==> src/rtl/cpu_types_pkg.sv <==
// Shared types for the MIPS core: register-field type, hazard sequencer
// state and the bundle of pipeline-latch controls it drives.
package cpu_types_pkg;

    typedef logic [4:0] regbits_t;

    typedef enum logic [1:0] {
        RUN,
        MEMWAIT,
        DRAIN,
        HALTED
    } hzstate_t;

    // Enables/clears for the PC and the four pipeline latches
    typedef struct packed {
        logic pc_en;
        logic ifid_en;
        logic ifid_flush;
        logic idex_en;
        logic idex_flush;
        logic exmem_en;
        logic memwb_en;
    } pipe_ctrl_t;

    localparam pipe_ctrl_t CTRL_FREEZE  = '0;
    localparam pipe_ctrl_t CTRL_ADVANCE = '{pc_en: 1'b1, ifid_en: 1'b1, ifid_flush: 1'b0,
                                           idex_en: 1'b1, idex_flush: 1'b0,
                                           exmem_en: 1'b1, memwb_en: 1'b1};
    // Hold PC and IF/ID, inject a bubble into ID/EX, let the back end advance
    localparam pipe_ctrl_t CTRL_BUBBLE  = '{pc_en: 1'b0, ifid_en: 1'b0, ifid_flush: 1'b0,
                                           idex_en: 1'b1, idex_flush: 1'b1,
                                           exmem_en: 1'b1, memwb_en: 1'b1};

    // Issue decision once the pipe is free to move: branch > load-use > jump
    function automatic pipe_ctrl_t issue_ctrl(input logic branch, input logic lu,
                                              input logic jump);
        pipe_ctrl_t c;
        c = CTRL_ADVANCE;
        if (branch) begin
            c.ifid_flush = 1'b1;
            c.idex_flush = 1'b1;
        end else if (lu) begin
            c = CTRL_BUBBLE;
        end else if (jump) begin
            c.ifid_flush = 1'b1;
        end
        return c;
    endfunction

endpackage

==> src/rtl/sat_counter.sv <==
// Saturating up-counter with asynchronous active-high reset.
// Ports: clk, rst, inc (count enable), count (current value, sticks at all-ones).
module sat_counter #(
    parameter int unsigned W = 16
) (
    input  logic         clk,
    input  logic         rst,
    input  logic         inc,
    output logic [W-1:0] count
);

    always_ff @(posedge clk or posedge rst) begin
        if (rst) begin
            count <= '0;
        end else if (inc && (count != '1)) begin
            count <= count + W'(1);
        end
    end

endmodule

==> src/rtl/hazard_ctrl.sv <==
// Pipeline sequencer for the 5-stage MIPS core. Drives PC and latch
// enables/flushes to resolve load-use hazards, taken branches, jumps,
// dcache waits and halt drain; keeps saturating stall/flush counters.
// Ports: CLK/RST (async, active high); ihit/dhit cache status;
// mem_dmemreq, ex_memread/ex_rt, id_rs/id_rt/id_uses_rt hazard inputs;
// jump_id, branch_taken, halt_mem control events; latch enables/flushes,
// sticky halted flag, stall_cnt and flush_cnt statistics.
module hazard_ctrl
    import cpu_types_pkg::*;
#(
    parameter int unsigned CNT_W     = 16,
    parameter int unsigned DRAIN_CYC = 1
) (
    input  logic             CLK,
    input  logic             RST,
    input  logic             ihit,
    input  logic             dhit,
    input  logic             mem_dmemreq,
    input  logic             ex_memread,
    input  regbits_t         ex_rt,
    input  regbits_t         id_rs,
    input  regbits_t         id_rt,
    input  logic             id_uses_rt,
    input  logic             jump_id,
    input  logic             branch_taken,
    input  logic             halt_mem,
    output logic             pc_en,
    output logic             ifid_en,
    output logic             ifid_flush,
    output logic             idex_en,
    output logic             flush_IDEX,
    output logic             exmem_en,
    output logic             memwb_en,
    output logic             halted,
    output logic [CNT_W-1:0] stall_cnt,
    output logic [CNT_W-1:0] flush_cnt
);

    localparam int unsigned DRAIN_W = (DRAIN_CYC > 1) ? $clog2(DRAIN_CYC) : 1;

    hzstate_t     state, state_nxt;
    logic [DRAIN_W-1:0] drain_cnt, drain_nxt;
    pipe_ctrl_t   ctl;
    logic         dwait, lu, flush_inc, stall_inc;

    // State and drain-counter registers
    always_ff @(posedge CLK or posedge RST) begin
        if (RST) begin
            state     <= RUN;
            drain_cnt <= '0;
        end else begin
            state     <= state_nxt;
            drain_cnt <= drain_nxt;
        end
    end

    // Next state and combinational latch controls
    always_comb begin
        state_nxt = state;
        drain_nxt = drain_cnt;
        ctl       = CTRL_FREEZE;
        flush_inc = 1'b0;
        dwait     = mem_dmemreq & ~dhit;
        lu        = ex_memread && (ex_rt != '0) &&
                    ((ex_rt == id_rs) || (id_uses_rt && (ex_rt == id_rt)));

        case (state)
            RUN: begin
                if (halt_mem) begin
                    ctl.memwb_en = 1'b1;
                    drain_nxt    = DRAIN_W'(DRAIN_CYC - 1);
                    state_nxt    = (DRAIN_CYC > 1) ? DRAIN : HALTED;
                end else if (dwait) begin
                    state_nxt = MEMWAIT;
                end else if (ihit) begin
                    ctl       = issue_ctrl(branch_taken, lu, jump_id);
                    flush_inc = branch_taken;
                end
            end
            MEMWAIT: begin
                if (dhit) begin
                    state_nxt = RUN;
                    if (ihit) begin
                        ctl       = issue_ctrl(branch_taken, lu, jump_id);
                        flush_inc = branch_taken;
                    end else begin
                        ctl = CTRL_BUBBLE;
                    end
                end
            end
            DRAIN: begin
                ctl.memwb_en = 1'b1;
                // drain_cnt holds the remaining drain cycles including this one
                if (drain_cnt <= DRAIN_W'(1)) begin
                    state_nxt = HALTED;
                end else begin
                    drain_nxt = drain_cnt - DRAIN_W'(1);
                end
            end
            HALTED: begin
                ctl = CTRL_FREEZE;
            end
            default: begin
                state_nxt = RUN;
            end
        endcase

        // Nothing moves while reset is held
        if (RST) begin
            ctl       = CTRL_FREEZE;
            flush_inc = 1'b0;
        end

        stall_inc = ((state == RUN) || (state == MEMWAIT)) && !ctl.pc_en && !RST;
    end

    assign pc_en      = ctl.pc_en;
    assign ifid_en    = ctl.ifid_en;
    assign ifid_flush = ctl.ifid_flush;
    assign idex_en    = ctl.idex_en;
    assign flush_IDEX = ctl.idex_flush;
    assign exmem_en   = ctl.exmem_en;
    assign memwb_en   = ctl.memwb_en;
    assign halted     = (state == HALTED);

    sat_counter #(.W(CNT_W)) u_stall_cnt (
        .clk   (CLK),
        .rst   (RST),
        .inc   (stall_inc),
        .count (stall_cnt)
    );

    sat_counter #(.W(CNT_W)) u_flush_cnt (
        .clk   (CLK),
        .rst   (RST),
        .inc   (flush_inc),
        .count (flush_cnt)
    );

endmodule

==> config.mk <==
export PLATFORM = asap7
export DESIGN_NAME = hazard_ctrl
export DESIGN_NICKNAME = d
export VERILOG_FILES = /design/src/rtl/cpu_types_pkg.sv /design/src/rtl/sat_counter.sv /design/src/rtl/hazard_ctrl.sv
export SDC_FILE = /design/constraint.sdc
export NUM_CORES = 1
export LEC_CHECK = 0
export ABC_AREA = 1
export BUFFER_PORTS_ARGS = -buffer_cell BUFx2_ASAP7_75t_R
export CORE_MARGIN = 0.75
export CORE_UTILIZATION = 43
export CORNER = BC
export DETAILED_ROUTE_END_ITERATION = 16
export GPL_TIMING_DRIVEN = 0
export PLACE_DENSITY_LB_ADDON = 0.12
export SYNTH_ARGS = -nofsm -noshare
export SYNTH_HDL_FRONTEND = slang
export SYNTH_SLANG_ARGS = --single-unit
==> constraint.sdc <==
# times in ps, capacitances in fF
create_clock -name CLK -period 568 [get_ports CLK]
set_input_delay 170.4 -clock CLK [delete_from_list [all_inputs] [get_ports CLK]]
set_output_delay 170.4 -clock CLK [all_outputs]
set_load 2 [all_outputs]
Yosys cells after proc, flatten, opt, wreduce, memory -nomap -nowiden:

Cells that the tools add are included.

* flip-flop bits (word level): 34
* input bits: 25

* eq/ne operators: 9
* bitwise operators: 2
* mux-type cells: 28
* reduce and logical (&&, ||, !) cells: 15
* add/sub/neg operators: 2

Operators by type and width (number)
* 2-to-1 mux 7 bit: 5
* adder 16 x 1 -> 16 bit, second input constant: 2
* != test 16 bit, second input constant: 2
* 2-to-1 mux 2 bit: 6
* one-hot mux 6 bit (2 select lines): 1
* 2-to-1 mux 1 bit: 11
* equality test 5 bit: 2
* logical AND 1 bit: 7
* 2-to-1 mux 6 bit: 1
* one-hot mux 2 bit (3 select lines): 1
* nonzero test 5 bit: 1
* equality test 2 bit, second input constant: 2
* one-hot mux 1 bit (4 select lines): 1
* 2-to-1 mux 3 bit: 1
* != test 3 bit, second input constant: 1
* AND reduction 3 bit: 1
* nonzero test 3 bit: 1
* equality test 2 x 1 -> 1 bit, second input constant: 1
* logical NOT 1 bit: 2
* logical NOT 2 bit: 1
* logical OR 1 bit: 2
* != test 2 bit, second input constant: 1
* one-hot mux 1 bit (2 select lines): 1
* bitwise AND 1 bit: 1
* inverter 1 bit: 1

Logic depth before layout (Yosys ltp):

Gate-level depths: netlist (run 1).

* depth in word-level cells: 15
* depth in mapped cells: 10

By module:

From an unflattened synthesis (run 1), not the netlist that was laid out.

* cells, all modules: 320
* area, all modules: 41.188 um2

Modules (own cells, without submodules)
* sat_counter: area an instance 16.053 um2, cells each 121, instances 2
* hazard_ctrl: area an instance 9.083 um2, cells each 78, instances 1

Least setup slack after synthesis (run 1):

No wires, ideal clock.

* kind: input to output
* start: in RST
* end: out ifid_flush
* setup slack: 17.9 ps
* stages: 6
* required time: 397.6 ps
* data arrival time: 379.7 ps
* cell sequence: INVx1 -> AND3x1 -> NAND2x2 -> AOI21x1 -> BUFx3 -> OA21x2

* cells in the longest elaborated chain, start to end: 1

RTL lines
* start, declared: line hazard_ctrl.sv:15 `input logic RST,`
* 2-to-1 mux 7 bit: line hazard_ctrl.sv:109 `if (RST) begin`
* end, declared: line hazard_ctrl.sv:29 `output logic ifid_flush,`

Every way passes these cells.

Worst setup path after layout (run 1):

Ends and elaborated chain as after synthesis.

==> run summary, run 1 <==
Initial core utilization: 43.9%
Fin util: 53.4%
Capturing point of the worst reg2reg path: u_stall_cnt.count[12]
Via density: 5.76
Part of the power in registers: 35.5%
Hold Slack: 42.4 ps
Compound-Gate Fraction of Synth Area: 21.7%
Combinational family with the most area after synthesis: simple AND/OR/NAND/NOR gates
Area grow syn2layout: 21.8%
CTS Hold Bufs: 0
Final hold vios: 0
Largest net degree at the start of global routing: 37
First-pass iteration count of the detailed router: 2
Detail Route M4 WL: 49 um
Post-Synthesis Cells: 294
Internal: 0.185 mW
Max-Cap Viols: 0
Fin Clk Skew: 3.48 ps
Total GRT Usage: 7.18%
Critical hold path startpoint: u_stall_cnt.count[15]
Total CTS buffers: 5
Rows: 35
Postcts setup bufs: 0
Status: finished clean
Hold path cells: 1
Clock buffer depth: 2
Critical path type: in -> out
Post-synthesis xor/xnor area fraction: 11.7%
CP arrival: 382 ps
Initial DRC Count: 39
Synth cell types: 31
Combinational share of power: 49.6%
Worst R2R Setup Slack: 327 ps
Clk Latency, worst-skew pair: 37 ps
H-tree level count: 2
Die Wd: 11.1 um
Die H: 11.1 um
Number of remaining DRC errors: 0
M2 wire length: 294 um
GRT overflow: 0
Final Worst Setup Slack: 15.4 ps
Clock power share: 15.0%
Synthesis-stage register bit count: 34
Ant diodes: 0
Worst hold path type: reg -> reg
Final wirelength: 700 um
CP Launch Type: input pin
Peak VDD IR: 1.97 mV
Resize count post-CTS: 1
Top cells by area, synth: DFFASRHQNx1 33%, OAI21x1 14%, XOR2x2 11%
Root buffer cell: BUFx2
Post-synthesis simple-gate area fraction: 24.9%
Cell Area, Synth: 39.6 um^2
Ports: 65
Worst slew pin tran: 120 ps
Layout cell share with drive strength beyond 1: 33.8%
Routed wl M3: 334 um
Total power: 0.327 mW
Max Clock Freq: 1.81 GHz
Area share of fa/ha/maj cells after synthesis: 0%
Crit path cell chain: BUFx2, INVx2, AND3x1, NAND2x2, AOI21x1, BUFx3, OA21x2, BUFx2
Max incr delay on CP: 47 ps
Most used cell, CP: BUFx2
Synth warn: 1
Worst setup EP type: output port
Avg Inst Size Synth: 0.135 um^2
Final worst path period share: 97.3%
Max-slew violations: 0
First-pass GRT wire length: 1.16 mm
DP Worst Slack: -42.4 ps
CP max FO: 36
Leakage power: 25.8 nW
Clock-pin slew on the worst setup and hold paths: 22 ps
Critical R2R Launch: u_stall_cnt.count[0]
Via count: 2,686
Die area: 123 um^2
Final setup fails: 0
Hold endpoint: u_stall_cnt.count[15]
CTS tree: built
Min Tclk post-route: 553 ps
I/O Buffers: 63
RD Place Congestion: 0.535
Sw Pwr: 0.143 mW
Final net count: 422
Yosys top cell by area: DFFASRHQNx1
Unrepaired setup endpoints after global routing: no
Vias in the first global route: 2,654
WP data required: 398 ps
Slew headroom: 62.5%
Post-synth top area share: 32.5%
Sequential fraction of the synthesis area: 32.5%
Switching Share: 43.6%
# clock sinks: 34
Post-DP HPWL: 556 um
WL/cell: 1.50 um
Worst r2r path cells: 9
Core area: 90.3 um^2
Pwr dens: 6780 nW/um^2
Slowest stage cell, crit path: INVx2
Routed Antenna Nets: 0
[stage by stage]
step           cell area (um^2)  setup TNS (ps)  instances
2_1_floorplan              41.1               0        327
3_3_place_gp               47.7            -114        460
3_5_place_dp               47.7            -117        460
4_1_cts                    48.3               0        466
5_1_grt                    48.3               0        466
6_report                   48.3               0        466
[worst max-delay path: cells and delay by family]
kind	cells	cell delay, ps
AO/OA/AOI/OAI	2	52
AND/OR/NAND/NOR	2	48
buffers and inverters	4	107
[flip-flops by register name, indices dropped and copies added (netlist names)]
| signal | cells |
|---|---|
| u_stall_cnt.count | 16 |
| state | 2 |
| u_flush_cnt.count | 16 |
[synthesized netlist by cell type (all sizes together)]
cell type,instances
OAI22,1
OA211,1
AOI22,2
BUF,6
XOR2,27
XNOR2,2
DFFASRHQN,34
OA21,1
TIEHI,1
AND2,3
NAND2,36
NAND3,9
OR4,2
INV,61
AO21,8
AND3,8
OAI21,49
NOR3,4
NOR2,26
AOI21,13
[worst max-delay path by stage]
stage / to / startpoint / cells after the start
global placement: ifid_flush / RST / 8
detailed placement: ifid_flush / RST / 8
floorplan: ifid_flush / RST / 6
CTS: ifid_flush / RST / 8
finish: ifid_flush / RST / 8
global route: ifid_flush / RST / 8
[power by group through the flow]
stage / registers (mW) / logic (mW) / clock network, mW
global placement: 0.118 / 0.162 / 0
detailed placement: 0.119 / 0.164 / 0
floorplan: 0.116 / 0.128 / 0
finish: 0.116 / 0.162 / 0.0489
global route: 0.117 / 0.170 / 0.0525
CTS: 0.116 / 0.164 / 0.0502
[kinds of logic (layout without fill, tap and decap cells)]
logic type	count (synthesis)	in the layout
XOR/XNOR	29	29
other	1	34
AND/OR/NAND/NOR	88	88
AO/OA/AOI/OAI	75	75
buffers and inverters	67	136
flip-flops	34	34
[layout by cell type, fill, tap and decap left out, drive strengths merged]
master and count:
INV 61, OR4 2, OAI22 1, AND3 8, NOR3 4, OA211 1, XNOR2 2, BUF 75
AO21 8, NAND2 36, AOI22 2, DFFASRHQN 34, XOR2 27, NOR2 26, AND2 3, OAI21 49
AOI21 13, NAND3 9, TIEHI 34, OA21 1
[layer usage]
layer | share of wire, % | up-vias | GRT usage (%)
M6 | 0 | 0 | 0
M5 | 3.0 | 0 | 1.95
M2 | 42 | 1473 | 16.4
M1 | - | 1082 | -
M3 | 48 | 105 | 14.1
M7 | 0 | - | 0
M4 | 7.0 | 26 | 2.63
[final cells by class]
| cell class | count | area (um^2) |
|---|---|---|
| Multi-Input combinational cell | 192 | 23.1 |
| Tie cell | 34 | 1.49 |
| Inverter | 61 | 2.87 |
| Fill cell | 526 | 42.1 |
| Sequential cell | 34 | 12.9 |
| Timing Repair Buffer | 63 | 4.59 |
| Tap cell | 70 | 2.04 |
| Buffer | 6 | 0.729 |
| Clock buffer | 6 | 0.539 |
(Power assumes the default switching activity.)
==> inputs of run 2 (changes only) <==
PLACE_DENSITY_LB_ADDON = 0.15   (was 0.12)
==> run 2 against run 1 <==
Against the previous run:
- non-clock buffer count did not move
- design area about the same
- routed wire length shrank 1.4%
- register-to-register slack improved by 3 ps
- sequential share of layout area about the same
- critical endpoint is now pc_en
- highest routed layer unchanged
==> run summary, run 2 (synthesis gave the netlist of run 1 again) <==
Status: finished clean
Placed cell areas: 47.7 um^2
Fin cells: 468
CTS Hold Bufs: 0
Slew headroom: 62.9%
Ant diodes: 0
FF/Latch Area: 12.9 um^2
Core area: 90.3 um^2
WP data required: 398 ps
Final net count: 422
Die H: 11.1 um
# clock sinks: 34
Worst slew pin tran: 119 ps
Rows: 35
Peak VDD IR: 1.87 mV
Worst setup EP type: output port
Via density: 5.63
Pwr dens: 6790 nW/um^2
Clock buffer depth: 2
Max-Cap Viols: 0
First-pass iteration count of the detailed router: 3
CTS tree: built
Worst r2r path cells: 9
I/O Buffers: 63
Setup TNS: 0 ps
Final instance area: 48.3 um^2
Routed Antenna Nets: 0
Largest net degree at the start of global routing: 37
Root buffer cell: BUFx2
Worst hold path type: reg -> reg
Resize count post-CTS: 1
Critical hold path startpoint: u_stall_cnt.count[15]
Hold path cells: 1
GRT overflow: 0
Max Clock Freq: 1.81 GHz
H-tree level count: 2
Clock-pin slew on the worst setup and hold paths: 25 ps
Final hold vios: 0
CP arrival: 384 ps
Clk Latency, worst-skew pair: 38 ps
Capturing point of the worst reg2reg path: u_stall_cnt.count[5]
CP Launch Type: input pin
Multi-input gate area: 23.1 um^2
Critical R2R Launch: u_stall_cnt.count[0]
Layout cell share with drive strength beyond 1: 34.2%
Hold endpoint: u_stall_cnt.count[15]
First-pass GRT wire length: 1.18 mm
WL/cell: 1.47 um
Area grow syn2layout: 21.9%
Initial core utilization: 43.9%
Initial DRC Count: 28
RD Place Congestion: 0.529
Vias in the first global route: 2,669
Cell count after placement: 460
Routed wl M3: 323 um
Final worst path period share: 97.5%
CP max FO: 36
Die area: 123 um^2
Final wirelength: 690 um
Ports: 65
Post-DP HPWL: 551 um
Detail Route M4 WL: 45 um
Most frequent cells in the layout: 72 x BUFx2, 50 x INVx1, 49 x OAI21x1
Total GRT Usage: 7.40%
Min Tclk post-route: 554 ps
Worst R2R Setup Slack: 330 ps
Postcts setup bufs: 0
Die Wd: 11.1 um
Max-slew violations: 0
Total CTS buffers: 5
Final setup fails: 0
Fin util: 53.5%
Leakage power: 25.7 nW
Unrepaired setup endpoints after global routing: no
Fin Clk Skew: 3.42 ps
Via count: 2,634
Critical path type: in -> out
Most common cell after layout, fill and taps aside: BUFx2
Fillers: 537
M2 wire length: 297 um
Number of remaining DRC errors: 0
Largest regs: u_flush_cnt.count (16), u_stall_cnt.count (16), state (2)
[run 2: changes by cell type in the layout (fill, tap and decap cells not counted)]
cell   previous run  this run
BUFx8             1         0
BUFx2            70        72
INVx3             3         4
[run 2: metrics by stage]
stage / worst slack, ps / hold slack [ps] / total power, mW
after floorplan: 17.9 / 40.6 / 0.244
after global placement: -43.7 / 41.6 / 0.280
after detailed placement: -42.2 / 42.2 / 0.282
after CTS: 11.4 / 42.4 / 0.330
after global routing: 2.96 / 43.3 / 0.342
final: 14.0 / 42.6 / 0.328
[run 2: how the worst max path moves through the flow]
stage,startpoint,endpoint,slack [ps],depth (start not counted)
6_report,RST,pc_en,14,8
3_3_place_gp,RST,pc_en,-44,8
5_1_grt,RST,pc_en,3,8
3_5_place_dp,RST,ifid_flush,-42,8
4_1_cts,RST,ifid_flush,11,8
2_1_floorplan,RST,ifid_flush,18,6
[run 2: layout make-up]
cell class | count | share of cell area (%)
plain buffers | 6 | 1.51
clock buffers | 7 | 1.06
clock inverters | 1 | 0.151
tie cells | 34 | 3.08
multi-input cells | 192 | 47.8
repair buffers | 63 | 9.51
well taps | 70 | 4.23
flip-flops and latches | 34 | 26.7
inverters | 61 | 5.95
[run 2: power by group]
group / leakage, nW / internal [mW] / switching (mW)
Combinational: 21.8 / 0.0707 / 0.0921
Clock: 0.353 / 0.0173 / 0.0321
Sequential: 3.60 / 0.0940 / 0.0215
Total: 25.7 / 0.182 / 0.146
[run 2: routing by layer]
layer,track usage (%),part of all wire (%),vias to the layer above
M7,0,0,-
M1,-,-,1085
M2,18.0,43,1405
M4,2.37,6.5,32
M5,2.22,3.5,0
M3,13.7,47,112
M6,0,0,0
[run 2: worst max-delay path, stage by stage]
cell     delay [ps]
BUFx2            13
INVx2            46
AND3x1           36
NAND2x2          11
AOI21x1          33
BUFx3            32
BUFx2            18
BUFx2            14
==> inputs of run 3 (changes only) <==
CTS_BUF_LIST = BUFx16f_ASAP7_75t_R   (was default)
PLACE_DENSITY = 0.66   (was default)
PLACE_DENSITY_LB_ADDON = default   (was 0.15)
==> run 3 against run 2 <==
Against the previous run:
- register-to-register slack gained 2 ps
- clock power increased by 140%
- worst setup slack worse by 3.0 ps
- global-route usage is 0.20 points lower
==> run summary, run 3 (synthesis gave the netlist of run 1 again) <==
Area grow syn2layout: 24.9%
Clk Latency, worst-skew pair: 32 ps
Final hold vios: 0
H-tree level count: 2
Fin cells: 468
Status: finished clean
Die Wd: 11.1 um
Pwr dens: 8090 nW/um^2
Final instance area: 49.5 um^2
Fin util: 54.8%
CP arrival: 387 ps
GRT overflow: 0
Final setup fails: 0
Via density: 5.79
M2 wire length: 261 um
First-pass iteration count of the detailed router: 2
# clock sinks: 34
Worst R2R Setup Slack: 332 ps
CP max FO: 36
Worst slew pin tran: 119 ps
Most used cell, CP: BUFx2
WP data required: 398 ps
Total CTS buffers: 5
Ant diodes: 0
Highest metal used: M5
WL/cell: 1.43 um
CTS tree: built
Hold Slack: 42.4 ps
Post-DP HPWL: 542 um
Final worst path period share: 98.1%
Number of remaining DRC errors: 0
Peak VDD IR: 2.70 mV
Critical path type: in -> out
Placed cell areas: 47.7 um^2
Worst hold path type: reg -> reg
Setup TNS: 0 ps
Clock-pin slew on the worst setup and hold paths: 9 ps
Total power: 0.400 mW
Max incr delay on CP: 44 ps
Slowest stage cell, crit path: INVx2
Most frequent cells in the layout: 65 x BUFx2, 51 x INVx1, 49 x OAI21x1
Leakage power: 27.1 nW
Die area: 123 um^2
Routed Antenna Nets: 0
Initial core utilization: 43.9%
Die H: 11.1 um
CP Launch Type: input pin
Most common cell after layout, fill and taps aside: BUFx2
Unrepaired setup endpoints after global routing: no
Resize count post-CTS: 1
CTS Hold Bufs: 0
Postcts setup bufs: 0
Layout cell share with drive strength beyond 1: 33.9%
RD Place Congestion: 0.522
Root buffer cell: BUFx16f
Crit path cell chain: BUFx2, INVx2, AND3x1, NAND2x2, AOI21x1, BUFx3, OA21x2, BUFx2
Initial DRC Count: 48
Cell count after placement: 460
Worst r2r path cells: 9
Largest net degree at the start of global routing: 37
I/O Buffers: 63
Critical R2R Launch: u_stall_cnt.count[0]
Critical Path Source: RST
Worst setup EP type: output port
First-pass GRT wire length: 1.17 mm
Min Tclk post-route: 557 ps
Routed wl M3: 337 um
Clock buffer depth: 2
DP Worst Slack: -41.9 ps
Max Clock Freq: 1.80 GHz
Final Worst Setup Slack: 11.0 ps
Rows: 35
Worst Setup EP: ifid_flush
Largest regs: u_flush_cnt.count (16), u_stall_cnt.count (16), state (2)
Fin Clk Skew: 3.01 ps
Total GRT Usage: 7.20%
Final wirelength: 670 um
Core area: 90.3 um^2
Ports: 65
Final net count: 422
Capturing point of the worst reg2reg path: u_stall_cnt.count[4]
Detail Route M4 WL: 47 um
Via count: 2,708
Max-Cap Viols: 0
Max-slew violations: 0
Slew headroom: 62.8%
Vias in the first global route: 2,715
Fillers: 509
run 3: changes by cell type in the layout (fill, tap and decap cells not counted):
cell	change
INVx3	-1
BUFx16f	+5
INVx2	+2
INVx1	+1
BUFx2	-7
run 3: worst min-delay path by stage:
stage | depth (start not counted) | startpoint | slack (ps) | endpoint
3_3_place_gp | 1 | u_stall_cnt.count[15] | 42 | u_stall_cnt.count[15]
2_1_floorplan | 1 | u_stall_cnt.count[15] | 41 | u_stall_cnt.count[15]
5_1_grt | 1 | u_stall_cnt.count[15] | 43 | u_stall_cnt.count[15]
4_1_cts | 1 | u_stall_cnt.count[15] | 43 | u_stall_cnt.count[15]
6_report | 1 | u_stall_cnt.count[15] | 42 | u_stall_cnt.count[15]
3_5_place_dp | 1 | u_stall_cnt.count[15] | 42 | u_stall_cnt.count[15]
run 3: routing by layer:
layer	global-route usage (%)	up-vias
M1	-	1084
M2	16.1	1469
M3	14.5	122
M4	2.37	33
M5	2.12	0
M6	0	0
M7	0	-
run 3: report_power, final:
group | internal, mW | total [mW] | switching (mW)
Sequential | 0.0952 | 0.117 | 0.0217
Combinational | 0.0707 | 0.162 | 0.0915
Clock | 0.0814 | 0.121 | 0.0396
run 3: area by class of cell:
class	count	area (um^2)	area share, %
well taps	70	2.04	4.12
inverters	61	2.87	5.80
flip-flops and latches	34	12.9	26.0
tie cells	34	1.49	3.01
clock inverters	3	0.160	0.324
repair buffers	63	4.59	9.28
multi-input cells	192	23.1	46.7
clock buffers	5	1.60	3.24
plain buffers	6	0.729	1.47
run 3: worst max-delay path: cells and delay by family:
kind,cells,cell delay [ps]
buffers and inverters,4,103
and+or+nand+nor,2,47
AOI/OAI and AO/OA,2,52
